File: src/rtl/key_shift_register.sv
// Debounced two-key editor for a WIDTH-bit LED value: shift, rotate and count modes,
// chord-to-clear and hold-to-repeat.
module key_shift_register #(
  parameter int WIDTH           = 8,
  parameter int DEBOUNCE_CYCLES = 500000,
  parameter int CHORD_WINDOW    = 2500000,
  parameter int REPEAT_EN       = 1,
  parameter int REPEAT_DELAY    = 25000000,
  parameter int REPEAT_PERIOD   = 5000000
) (
  input  logic             clock_50,
  input  logic             reset_n,
  input  logic [1:0]       key,
  input  logic [1:0]       mode,
  output logic [WIDTH-1:0] value,
  output logic             step
);

  localparam int MAX_AB = (CHORD_WINDOW > REPEAT_DELAY) ? CHORD_WINDOW : REPEAT_DELAY;
  localparam int TMAX   = (MAX_AB > REPEAT_PERIOD) ? MAX_AB : REPEAT_PERIOD;
  localparam int TW     = $clog2(TMAX + 1);
  localparam int DW     = $clog2(DEBOUNCE_CYCLES + 1);

  localparam logic [TW-1:0] CW_LAST = TW'(CHORD_WINDOW - 1);
  localparam logic [TW-1:0] RD_LAST = TW'(REPEAT_DELAY - 1);
  localparam logic [TW-1:0] RP_LAST = TW'(REPEAT_PERIOD - 1);
  localparam logic [DW-1:0] DB_LAST = DW'(DEBOUNCE_CYCLES - 1);

  typedef enum logic [1:0] {IDLE, CHORD_WAIT, HOLD, WAIT_RELEASE} state_t;

  logic [1:0]    sync_p0, sync_p1;
  logic [1:0]    key_db;
  logic [DW-1:0] db_cnt [2];

  state_t        state, state_nxt;
  logic [TW-1:0] timer, timer_nxt;
  logic          key_sel, key_sel_nxt;
  logic          rep, rep_nxt;
  logic          do_act, do_clr;
  logic [1:0]    pressed;

  // key_sel: 0 = key[0] (inserts 1 / rotates left / increments), 1 = key[1]
  function automatic logic [WIDTH-1:0] edit(input logic [WIDTH-1:0] v,
                                            input logic [1:0] m,
                                            input logic k);
    case (m)
      2'd0:    edit = {v[WIDTH-2:0], ~k};
      2'd1:    edit = {~k, v[WIDTH-1:1]};
      2'd2:    edit = k ? {v[0], v[WIDTH-1:1]} : {v[WIDTH-2:0], v[WIDTH-1]};
      default: edit = k ? v - WIDTH'(1) : v + WIDTH'(1);
    endcase
  endfunction

  function automatic logic [TW-1:0] sat_inc(input logic [TW-1:0] t);
    sat_inc = (&t) ? t : t + TW'(1);
  endfunction

  // Stage p0/p1: two-flop synchroniser on the raw key levels
  always_ff @(posedge clock_50 or negedge reset_n) begin
    if (!reset_n) begin
      sync_p0 <= '0;
      sync_p1 <= '0;
    end else begin
      sync_p0 <= key;
      sync_p1 <= sync_p0;
    end
  end

  // Debounce: accept a level only after it has differed from key_db for the full count
  always_ff @(posedge clock_50 or negedge reset_n) begin
    if (!reset_n) begin
      key_db <= '0;
      for (int i = 0; i < 2; i++) db_cnt[i] <= '0;
    end else begin
      for (int i = 0; i < 2; i++) begin
        if (sync_p1[i] == key_db[i]) begin
          db_cnt[i] <= '0;
        end else if (db_cnt[i] == DB_LAST) begin
          key_db[i] <= sync_p1[i];
          db_cnt[i] <= '0;
        end else begin
          db_cnt[i] <= db_cnt[i] + DW'(1);
        end
      end
    end
  end

  assign pressed = key_sel ? 2'b10 : 2'b01;

  always_comb begin
    state_nxt   = state;
    timer_nxt   = timer;
    key_sel_nxt = key_sel;
    rep_nxt     = rep;
    do_act      = 1'b0;
    do_clr      = 1'b0;
    case (state)
      IDLE: begin
        if (key_db == 2'b11) begin
          do_clr    = 1'b1;
          state_nxt = WAIT_RELEASE;
        end else if (key_db != 2'b00) begin
          key_sel_nxt = key_db[1];
          timer_nxt   = '0;
          state_nxt   = CHORD_WAIT;
        end
      end
      CHORD_WAIT: begin
        if (key_db == 2'b11) begin
          do_clr    = 1'b1;
          state_nxt = WAIT_RELEASE;
        end else if (key_db == 2'b00) begin
          do_act    = 1'b1;
          state_nxt = IDLE;
        end else if (key_db != pressed) begin
          state_nxt = IDLE;
        end else if (timer == CW_LAST) begin
          do_act    = 1'b1;
          timer_nxt = '0;
          rep_nxt   = 1'b0;
          state_nxt = HOLD;
        end else begin
          timer_nxt = sat_inc(timer);
        end
      end
      HOLD: begin
        if (key_db == 2'b00 || key_db != pressed && key_db != 2'b11) begin
          state_nxt = IDLE;
        end else if (key_db == 2'b11) begin
          state_nxt = WAIT_RELEASE;
        end else if (REPEAT_EN != 0 && timer == (rep ? RP_LAST : RD_LAST)) begin
          do_act    = 1'b1;
          timer_nxt = '0;
          rep_nxt   = 1'b1;
        end else begin
          timer_nxt = sat_inc(timer);
        end
      end
      WAIT_RELEASE: begin
        if (key_db == 2'b00) state_nxt = IDLE;
      end
      default: state_nxt = IDLE;
    endcase
  end

  // Stage p2: registered FSM state and value/step outputs
  always_ff @(posedge clock_50 or negedge reset_n) begin
    if (!reset_n) begin
      state   <= IDLE;
      timer   <= '0;
      key_sel <= 1'b0;
      rep     <= 1'b0;
      value   <= '0;
      step    <= 1'b0;
    end else begin
      state   <= state_nxt;
      timer   <= timer_nxt;
      key_sel <= key_sel_nxt;
      rep     <= rep_nxt;
      step    <= do_act | do_clr;
      if (do_clr)      value <= '0;
      else if (do_act) value <= edit(value, mode, key_sel);
    end
  end

endmodule

File: config.mk
export PLATFORM = asap7
export DESIGN_NAME = key_shift_register
export DESIGN_NICKNAME = d
export VERILOG_FILES = /design/src/rtl/key_shift_register.sv
export SDC_FILE = /design/constraint.sdc
export NUM_CORES = 1
export LEC_CHECK = 0
export ABC_AREA = 1
export BUFFER_PORTS_ARGS = -buffer_cell BUFx2_ASAP7_75t_R
export CORE_MARGIN = 1
export CORE_UTILIZATION = 60
export CORNER = WC
export CTS_BUF_LIST = BUFx4_ASAP7_75t_R BUFx8_ASAP7_75t_R
export DETAILED_ROUTE_END_ITERATION = 10
export PLACE_DENSITY = 0.76
export SYNTH_ARGS = -nofsm -noshare
export SYNTH_HDL_FRONTEND = slang
export SYNTH_SLANG_ARGS = --single-unit
File: constraint.sdc
# times in ps, capacitances in fF
create_clock -name clock_50 -period 1420 [get_ports clock_50]
set_clock_uncertainty 5 [all_clocks]
set_input_delay 71 -clock clock_50 [delete_from_list [all_inputs] [get_ports clock_50]]
set_output_delay 71 -clock clock_50 [all_outputs]
set_load 3 [all_outputs]
==> reports/qor.yml, run 1 <==
logic_synthesis:
  yosys-top-cells-area: "DFFASRHQNx1 (34%), NAND2x1 (9.6%), NOR2x1 (7.8%)"
  synth.distinct_cells: 40
  ys_seq_area_frac: 0.3379
  yosys.area.top_type_share: 0.3379
  synthArstFlopShare: 1.000
  yosysWarnings: 1
  yosys.area.top_type: "DFFASRHQNx1"
  synth-main-ff-cell: "DFFASRHQNx1"
  ys_ff_latch: 82
  netlist_instances: 710
  synth_area_per_cell_um2: 0.1296
  netlist_area_um2: 92.00
route:
  wl_m2_um: 605
  vias_per_cell: 6.818
  routed_wl_um: 1574
  wl_m4_um: 139
  firstDrtPassIters: 4
  drc: 0
  wl_m3_um: 805
  antenna_left: 0
  wl_per_cell_um: 1.753
  via_count: 6123
  first_iter_violations: 120
setup_path:
  required_ps: 1501
  cp-startpoint: "key_db[1]"
  regToRegStartpoint: "key_db[1]"
  startpoint_type: "register"
  crit_end: "timer[15]"
  reg2reg_to: "timer[15]"
  cp-end-kind: "register"
  rr_worst_depth: 6
  regToRegSetupSlack_ps: 807
  crit_arrival_ps: 694
  critPathKind: "register to register"
  cp_max_fo: 16
finish:
  layout_common_cells: "NAND2x1 (101), INVx1 (92), NOR2x1 (82), DFFASRHQNx1 (82), TIEHIx1 (82)"
  syn2layout_area_growth_pct: 7.496
  final_cell_area_um2: 98.90
  fin_nets: 810
  antenna_cells: 0
  drive_above_1_share: 0.2104
  fin_cells: 898
  layout_commonest_cell: "NAND2x1"
pwr:
  p_per_area_nw_per_um2: 715.6
  vdd_drop_max_mv: 0.4442
  p_leak_nw: 1066
  power_uw: 70.77
sta:
  hold_violations: 0
  rsz0062_at_grt: "no"
  tightest_slew_ps: 232.3
  tns_ps: 0
  fin_crit_sh: 0.4314
  fin_crit_ps: 612.5
  slew_headroom: 0.2740
  drv_slew: 0
  setup_viol: 0
  fmax_ghz: 1.633
floorplanning:
  die_w_um: 14.38
  die_h_um: 14.38
  start_util: 0.6150
  pin_count: 15
  die_area_um2: 206.8
  rows: 45
  core_area_um2: 149.6
placement:
  port_buffers: 14
  dp_hpwl_um: 1230
  dp.cells: 878
  post_dp_cell_area_um2: 97.04
  gp_congestion: 0.5791
global_route:
  grt-ovfl-total: 0
  grt_first_pass_wirelength_um: 2654
  grt_pass1_vias: 5758
  grt_start_max_net_pins: 51
  grt_use_total: 0.09638
clock_network:
  htreeDepth: 3
  cts_num_sinks: 82
  clk_pin_slew_ps: 40
  ctsResizeCount: 0
  cts_buffers: 9
  cts-root-buf: "BUFx4"
  cts_buffer_depth: 2
  cts_tree: "done"
  clock_latency_ps: 96
flow_run:
  drv_cap: 0
status:
  status: "complete, no violations"
hold_path:
  hp-class: "input pin to asynchronous set/reset pin"
==> layer usage <==
layer  global-route usage  share of wire
M7                      0              0
M2                 0.2343           0.38
M5                0.02211          0.015
M4                0.02236          0.088
M6                      0              0
M3                 0.1919           0.51
==> power breakdown <==
group	internal (mW)	switching, mW	total [mW]	leakage (nW)
clock	0.0111	0.0203	0.0314	25.5
combinational	0.00195	0.00419	0.00701	879
sequential	0.0319	0.000332	0.0324	162
total	0.0449	0.0248	0.0708	1070
==> through the flow <==
step	hold slack, ps	util	setup WS [ps]
after floorplan	37.75	-	931.1
after global placement	63.43	0.6487	827.1
after detailed placement	63.10	0.6487	817.3
after CTS	3.583	0.6611	810.7
after global routing	4.312	0.6611	786.2
final	4.262	0.6611	807.5
==> synthesized netlist by cell type, types with 2 or more instances <==
library cell and count:
AO221x1 2, NAND3x1 16, AO21x1 23, INVx2 6, BUFx4f 3, NAND2x2 10, BUFx2 7, OA21x2 24
OR3x1 14, OAI21x1 46, AND2x2 36, BUFx3 3, DFFASRHQNx1 82, BUFx6f 5, INVx1 92, NOR3x1 10
NAND2x1 101, AND4x1 9, OR2x2 9, XNOR2x2 8, AND3x1 40, XOR2x2 12, NOR2x2 16, BUFx12f 2
AOI21x1 29, NOR3x2 6, NOR2x1 82, OR4x1 5
==> cell families after synthesis <==
group,Yosys count,synth area share
AO/OA/AOI/OAI,128,0.1531
XOR/XNOR,21,0.03677
adder cells (fa/ha/maj),1,0.002219
buffers and inverters,119,0.07417
flip-flops,82,0.3379
other,1,0.0004754
AND/OR/NAND/NOR,358,0.3954
==> cell type report <==
type                            count  area [um^2]
Multi-Input combinational cell    508        54.05
Fill cell                         807        50.69
Clock buffer                        9       0.9185
Tap cell                           90        2.624
Sequential cell                    82        31.08
Tie cell                           82        3.587
Clock inverter                      7       0.6415
Timing Repair Buffer               21        1.545
Inverter                           99        4.447
==> worst min path at each step <==
stage | slack (ps) | start | end | cells after the start
floorplan | 38 | reset_n | db_cnt[0] | 0
global placement | 63 | sync_p0[1] | sync_p1[1] | 1
detailed placement | 63 | sync_p0[1] | sync_p1[1] | 1
CTS | 4 | reset_n | db_cnt[32] | 1
global route | 4 | reset_n | db_cnt[32] | 1
finish | 4 | reset_n | db_cnt[32] | 1
==> sequential cells by signal, indices dropped and copies added (netlist names) <==
name / flops
db_cnt: 38
key_db: 2
key_sel: 1
rep: 1
state: 2
step: 1
sync_p0: 2
sync_p1: 2
timer: 25
value: 8
==> what timing repair did <==
action,4_1_cts,5_1_grt
hold endpoints to repair,2,0
setup endpoints to repair,0,0
setup buffers,0,0
hold buffers,4,0
==> critical path, stage by stage, from the launching register on <==
cell and delay, ps:
DFFASRHQNx1 149, AND2x4 62, OR3x2 67, NAND2x2 79
INVx3 69, NOR2x2 110, NOR2x1 50
Note: power is estimated with default switching activity, not from simulation.
==> inputs of run 2 (changes only) <==
--- a/config.mk
+++ b/config.mk
@@ -8,11 +8,11 @@
 export ABC_AREA = 1
 export BUFFER_PORTS_ARGS = -buffer_cell BUFx2_ASAP7_75t_R
 export CORE_MARGIN = 1
-export CORE_UTILIZATION = 60
+export CORE_UTILIZATION = 58
 export CORNER = WC
 export CTS_BUF_LIST = BUFx4_ASAP7_75t_R BUFx8_ASAP7_75t_R
 export DETAILED_ROUTE_END_ITERATION = 10
-export PLACE_DENSITY = 0.76
+export PLACE_DENSITY = 0.77
 export SYNTH_ARGS = -nofsm -noshare
 export SYNTH_HDL_FRONTEND = slang
 export SYNTH_SLANG_ARGS = --single-unit
==> constraint.sdc (replaced) <==
# times in ps, capacitances in fF
create_clock -name clock_50 -period 500 [get_ports clock_50]
set_clock_uncertainty 5 [all_clocks]
set_input_delay 25 -clock clock_50 [delete_from_list [all_inputs] [get_ports clock_50]]
set_output_delay 25 -clock clock_50 [all_outputs]
set_load 3 [all_outputs]
==> run 2 against run 1 <==
Against the previous run:
- design area rose by 6.3%
- final cell count rose by 7.8%
- first-iteration DRC count is 25% lower
- clock power rose to 3.3 times the previous value
- combinational power grew to 2.8 times the previous value
==> reports/qor.yml, run 2 (synthesis gave the netlist of run 1 again) <==
clock_network:
  clk_pin_slew_ps: 49  # +10 ps
  cts_num_sinks: 82  # unchanged
  htreeDepth: 3  # unchanged
  cts_tree: "done"
  cts-root-buf: "BUFx4"
  cts_buffer_depth: 2  # unchanged
  clock_latency_ps: 100  # +4 ps
  cts_buffers: 9  # unchanged
sta:
  fin_crit_sh: 0.9699  # +0.5385
  hold_violations: 0  # unchanged
  setup_viol: 0  # unchanged
  fin_hold_ws_ps: 7.152  # +2.890 ps
  fin_crit_ps: 485.0  # -127.6 ps
  setup_ws_ps: 15.05  # -792.4 ps
  rsz0062_at_grt: "no"
  tns_ps: 0  # unchanged
  tightest_slew_ps: 128.6  # -103.7 ps
  slew_headroom: 0.5980  # +0.3240
  drv_slew: 0  # unchanged
  fmax_ghz: 2.062  # +26%
global_route:
  grt_first_pass_wirelength_um: 2732  # +2.9%
  grt_start_max_net_pins: 48  # -5.9%
  grt_pass1_vias: 5894  # +2.4%
  grt-ovfl-total: 0  # unchanged
  grt_use_total: 0.09777  # +0.001394
floorplanning:
  core_area_um2: 155.6  # +4.0%
  die_w_um: 14.59  # +1.5%
  rows: 46  # +2.2%
  pin_count: 15  # unchanged
  die_area_um2: 213.0  # +3.0%
  start_util: 0.5913  # -0.02374
  die_h_um: 14.59  # +1.5%
setup_path:
  required_ps: 562  # -939 ps
  crit_arrival_ps: 547  # -146 ps
  critPathKind: "register to register"
  startpoint_type: "register"
  cp_max_fo: 9  # -7
  cp-end-kind: "register"
flow_run:
  drv_cap: 0  # unchanged
finish:
  syn2layout_area_growth_pct: 14.25
  drive_above_1_share: 0.2717  # +0.06129
  fin_nets: 878  # +8.4%
  layout_commonest_cell: "NAND2x1"
  largest_reg_flops: 38  # unchanged
  layout_common_cells: "NAND2x1 (101), INVx1 (92), NOR2x1 (82), DFFASRHQNx1 (82), TIEHIx1 (82)"
  antenna_cells: 0  # unchanged
  fin_cells: 968  # +7.8%
  regMostFlops: "db_cnt"
  top_regs: "db_cnt x38, timer x25, value x8"
pwr:
  clkPwrFrac: 0.480  # +0.036
  vdd_drop_max_mv: 1.345  # +200%
  p_switching_uw: 80.56  # +230%
  p_sw_frac: 0.3760  # +0.02600
  p_leak_nw: 1214  # +14%
  combPwrFrac: 0.093  # -0.006
  p_int_uw: 132.5  # +190%
  p_per_area_nw_per_um2: 2038  # +180%
  p_seq_frac: 0.427  # -0.030
placement:
  port_buffers: 14  # unchanged
  dp_hpwl_um: 1282  # +4.2%
  dp_slack_ps: 13.75  # -803.6 ps
  gp_congestion: 0.5866  # +1.3%
  dp.cells: 923  # +5.1%
route:
  vias_per_cell: 6.619  # -2.9%
  first_iter_violations: 90  # -25%
  firstDrtPassIters: 3  # -1
  wl_per_cell_um: 1.700  # -3.0%
  routed_wl_um: 1646  # +4.6%
  via_count: 6407  # +4.6%
  antenna_left: 0  # unchanged
  drc: 0  # unchanged
status:
  status: "complete, no violations"
hold_path:
  hp-class: "input pin to asynchronous set/reset pin"
[run 2: cell types whose count changed in the layout (fill, tap and decap cells not counted), sizes merged]
cell / before / now
BUF: 30 / 98
CKINVDC: 0 / 2
INV: 106 / 104
[run 2: path summary, 6_finish.rpt]
path / from / to / slack [ps] / depth (start not counted)
max: timer[10] / timer[22] / 15 / 10
min in group clock_50: mode[0] / value[7] / 10 / 5
max in group asynchronous: reset_n / key_sel / 422 / 5
max reg2reg: timer[10] / timer[22] / 15 / 10
min reg2reg: sync_p0[1] / sync_p1[1] / 63 / 1
min: reset_n / timer[1] / 7 / 5
[run 2: metrics by stage]
stage	instance area [um^2]	total power [mW]	util
finish	105.1	0.2142	0.6755
global route	105.1	0.2205	0.6755
CTS	103.7	0.2146	0.6666
detailed placement	100.6	0.1128	0.6463
global placement	100.6	0.1126	0.6463
floorplan	95.54	0.1078	-
[run 2: area by class of cell]
| class | instances | area (um^2) |
|---|---|---|
| multi-input cells | 508 | 54.05 |
| fillers | 832 | 50.49 |
| flip-flops and latches | 82 | 31.08 |
| repair buffers | 89 | 7.042 |
| inverters | 99 | 4.447 |
| tie cells | 82 | 3.587 |
| well taps | 92 | 2.683 |
| clock inverters | 7 | 1.298 |
| clock buffers | 9 | 0.9185 |
[run 2: worst max-delay path, stage by stage, from the launching register on]
cell,delay (ps)
DFFASRHQNx1,131
NOR2x2,37
NAND2x1,27
NOR2x1,30
NAND2x2,23
NOR2x2,39
BUFx2,53
NOR2x1,32
NAND2x1,26
AOI21x1,25
AOI21x1,21
[run 2: power by group through the flow]
stage / logic (mW) / clock network (mW) / registers (mW)
finish: 0.0199 / 0.103 / 0.0915
detailed placement: 0.0181 / 0 / 0.0947
global placement: 0.0180 / 0 / 0.0946
CTS: 0.0195 / 0.104 / 0.0915
global route: 0.0211 / 0.108 / 0.0916
floorplan: 0.0133 / 0 / 0.0945
[run 2: per-layer routing]
layer  vias up  global-route usage  routed length [um]
M4          23             0.01795                 134
M2        3553              0.2325                 615
M7           -                   0                   0
M6           0                   0                   0
M5           0             0.01754                  22
M1        2498                   -                   -
M3         333              0.2056                 873
[run 2: what timing repair did]
action / 4_1_cts / 5_1_grt
endpoints found under the setup margin: 0 / 22
setup buffers: 0 / 17
hold buffers: 12 / 0
hold endpoints to repair: 49 / 0
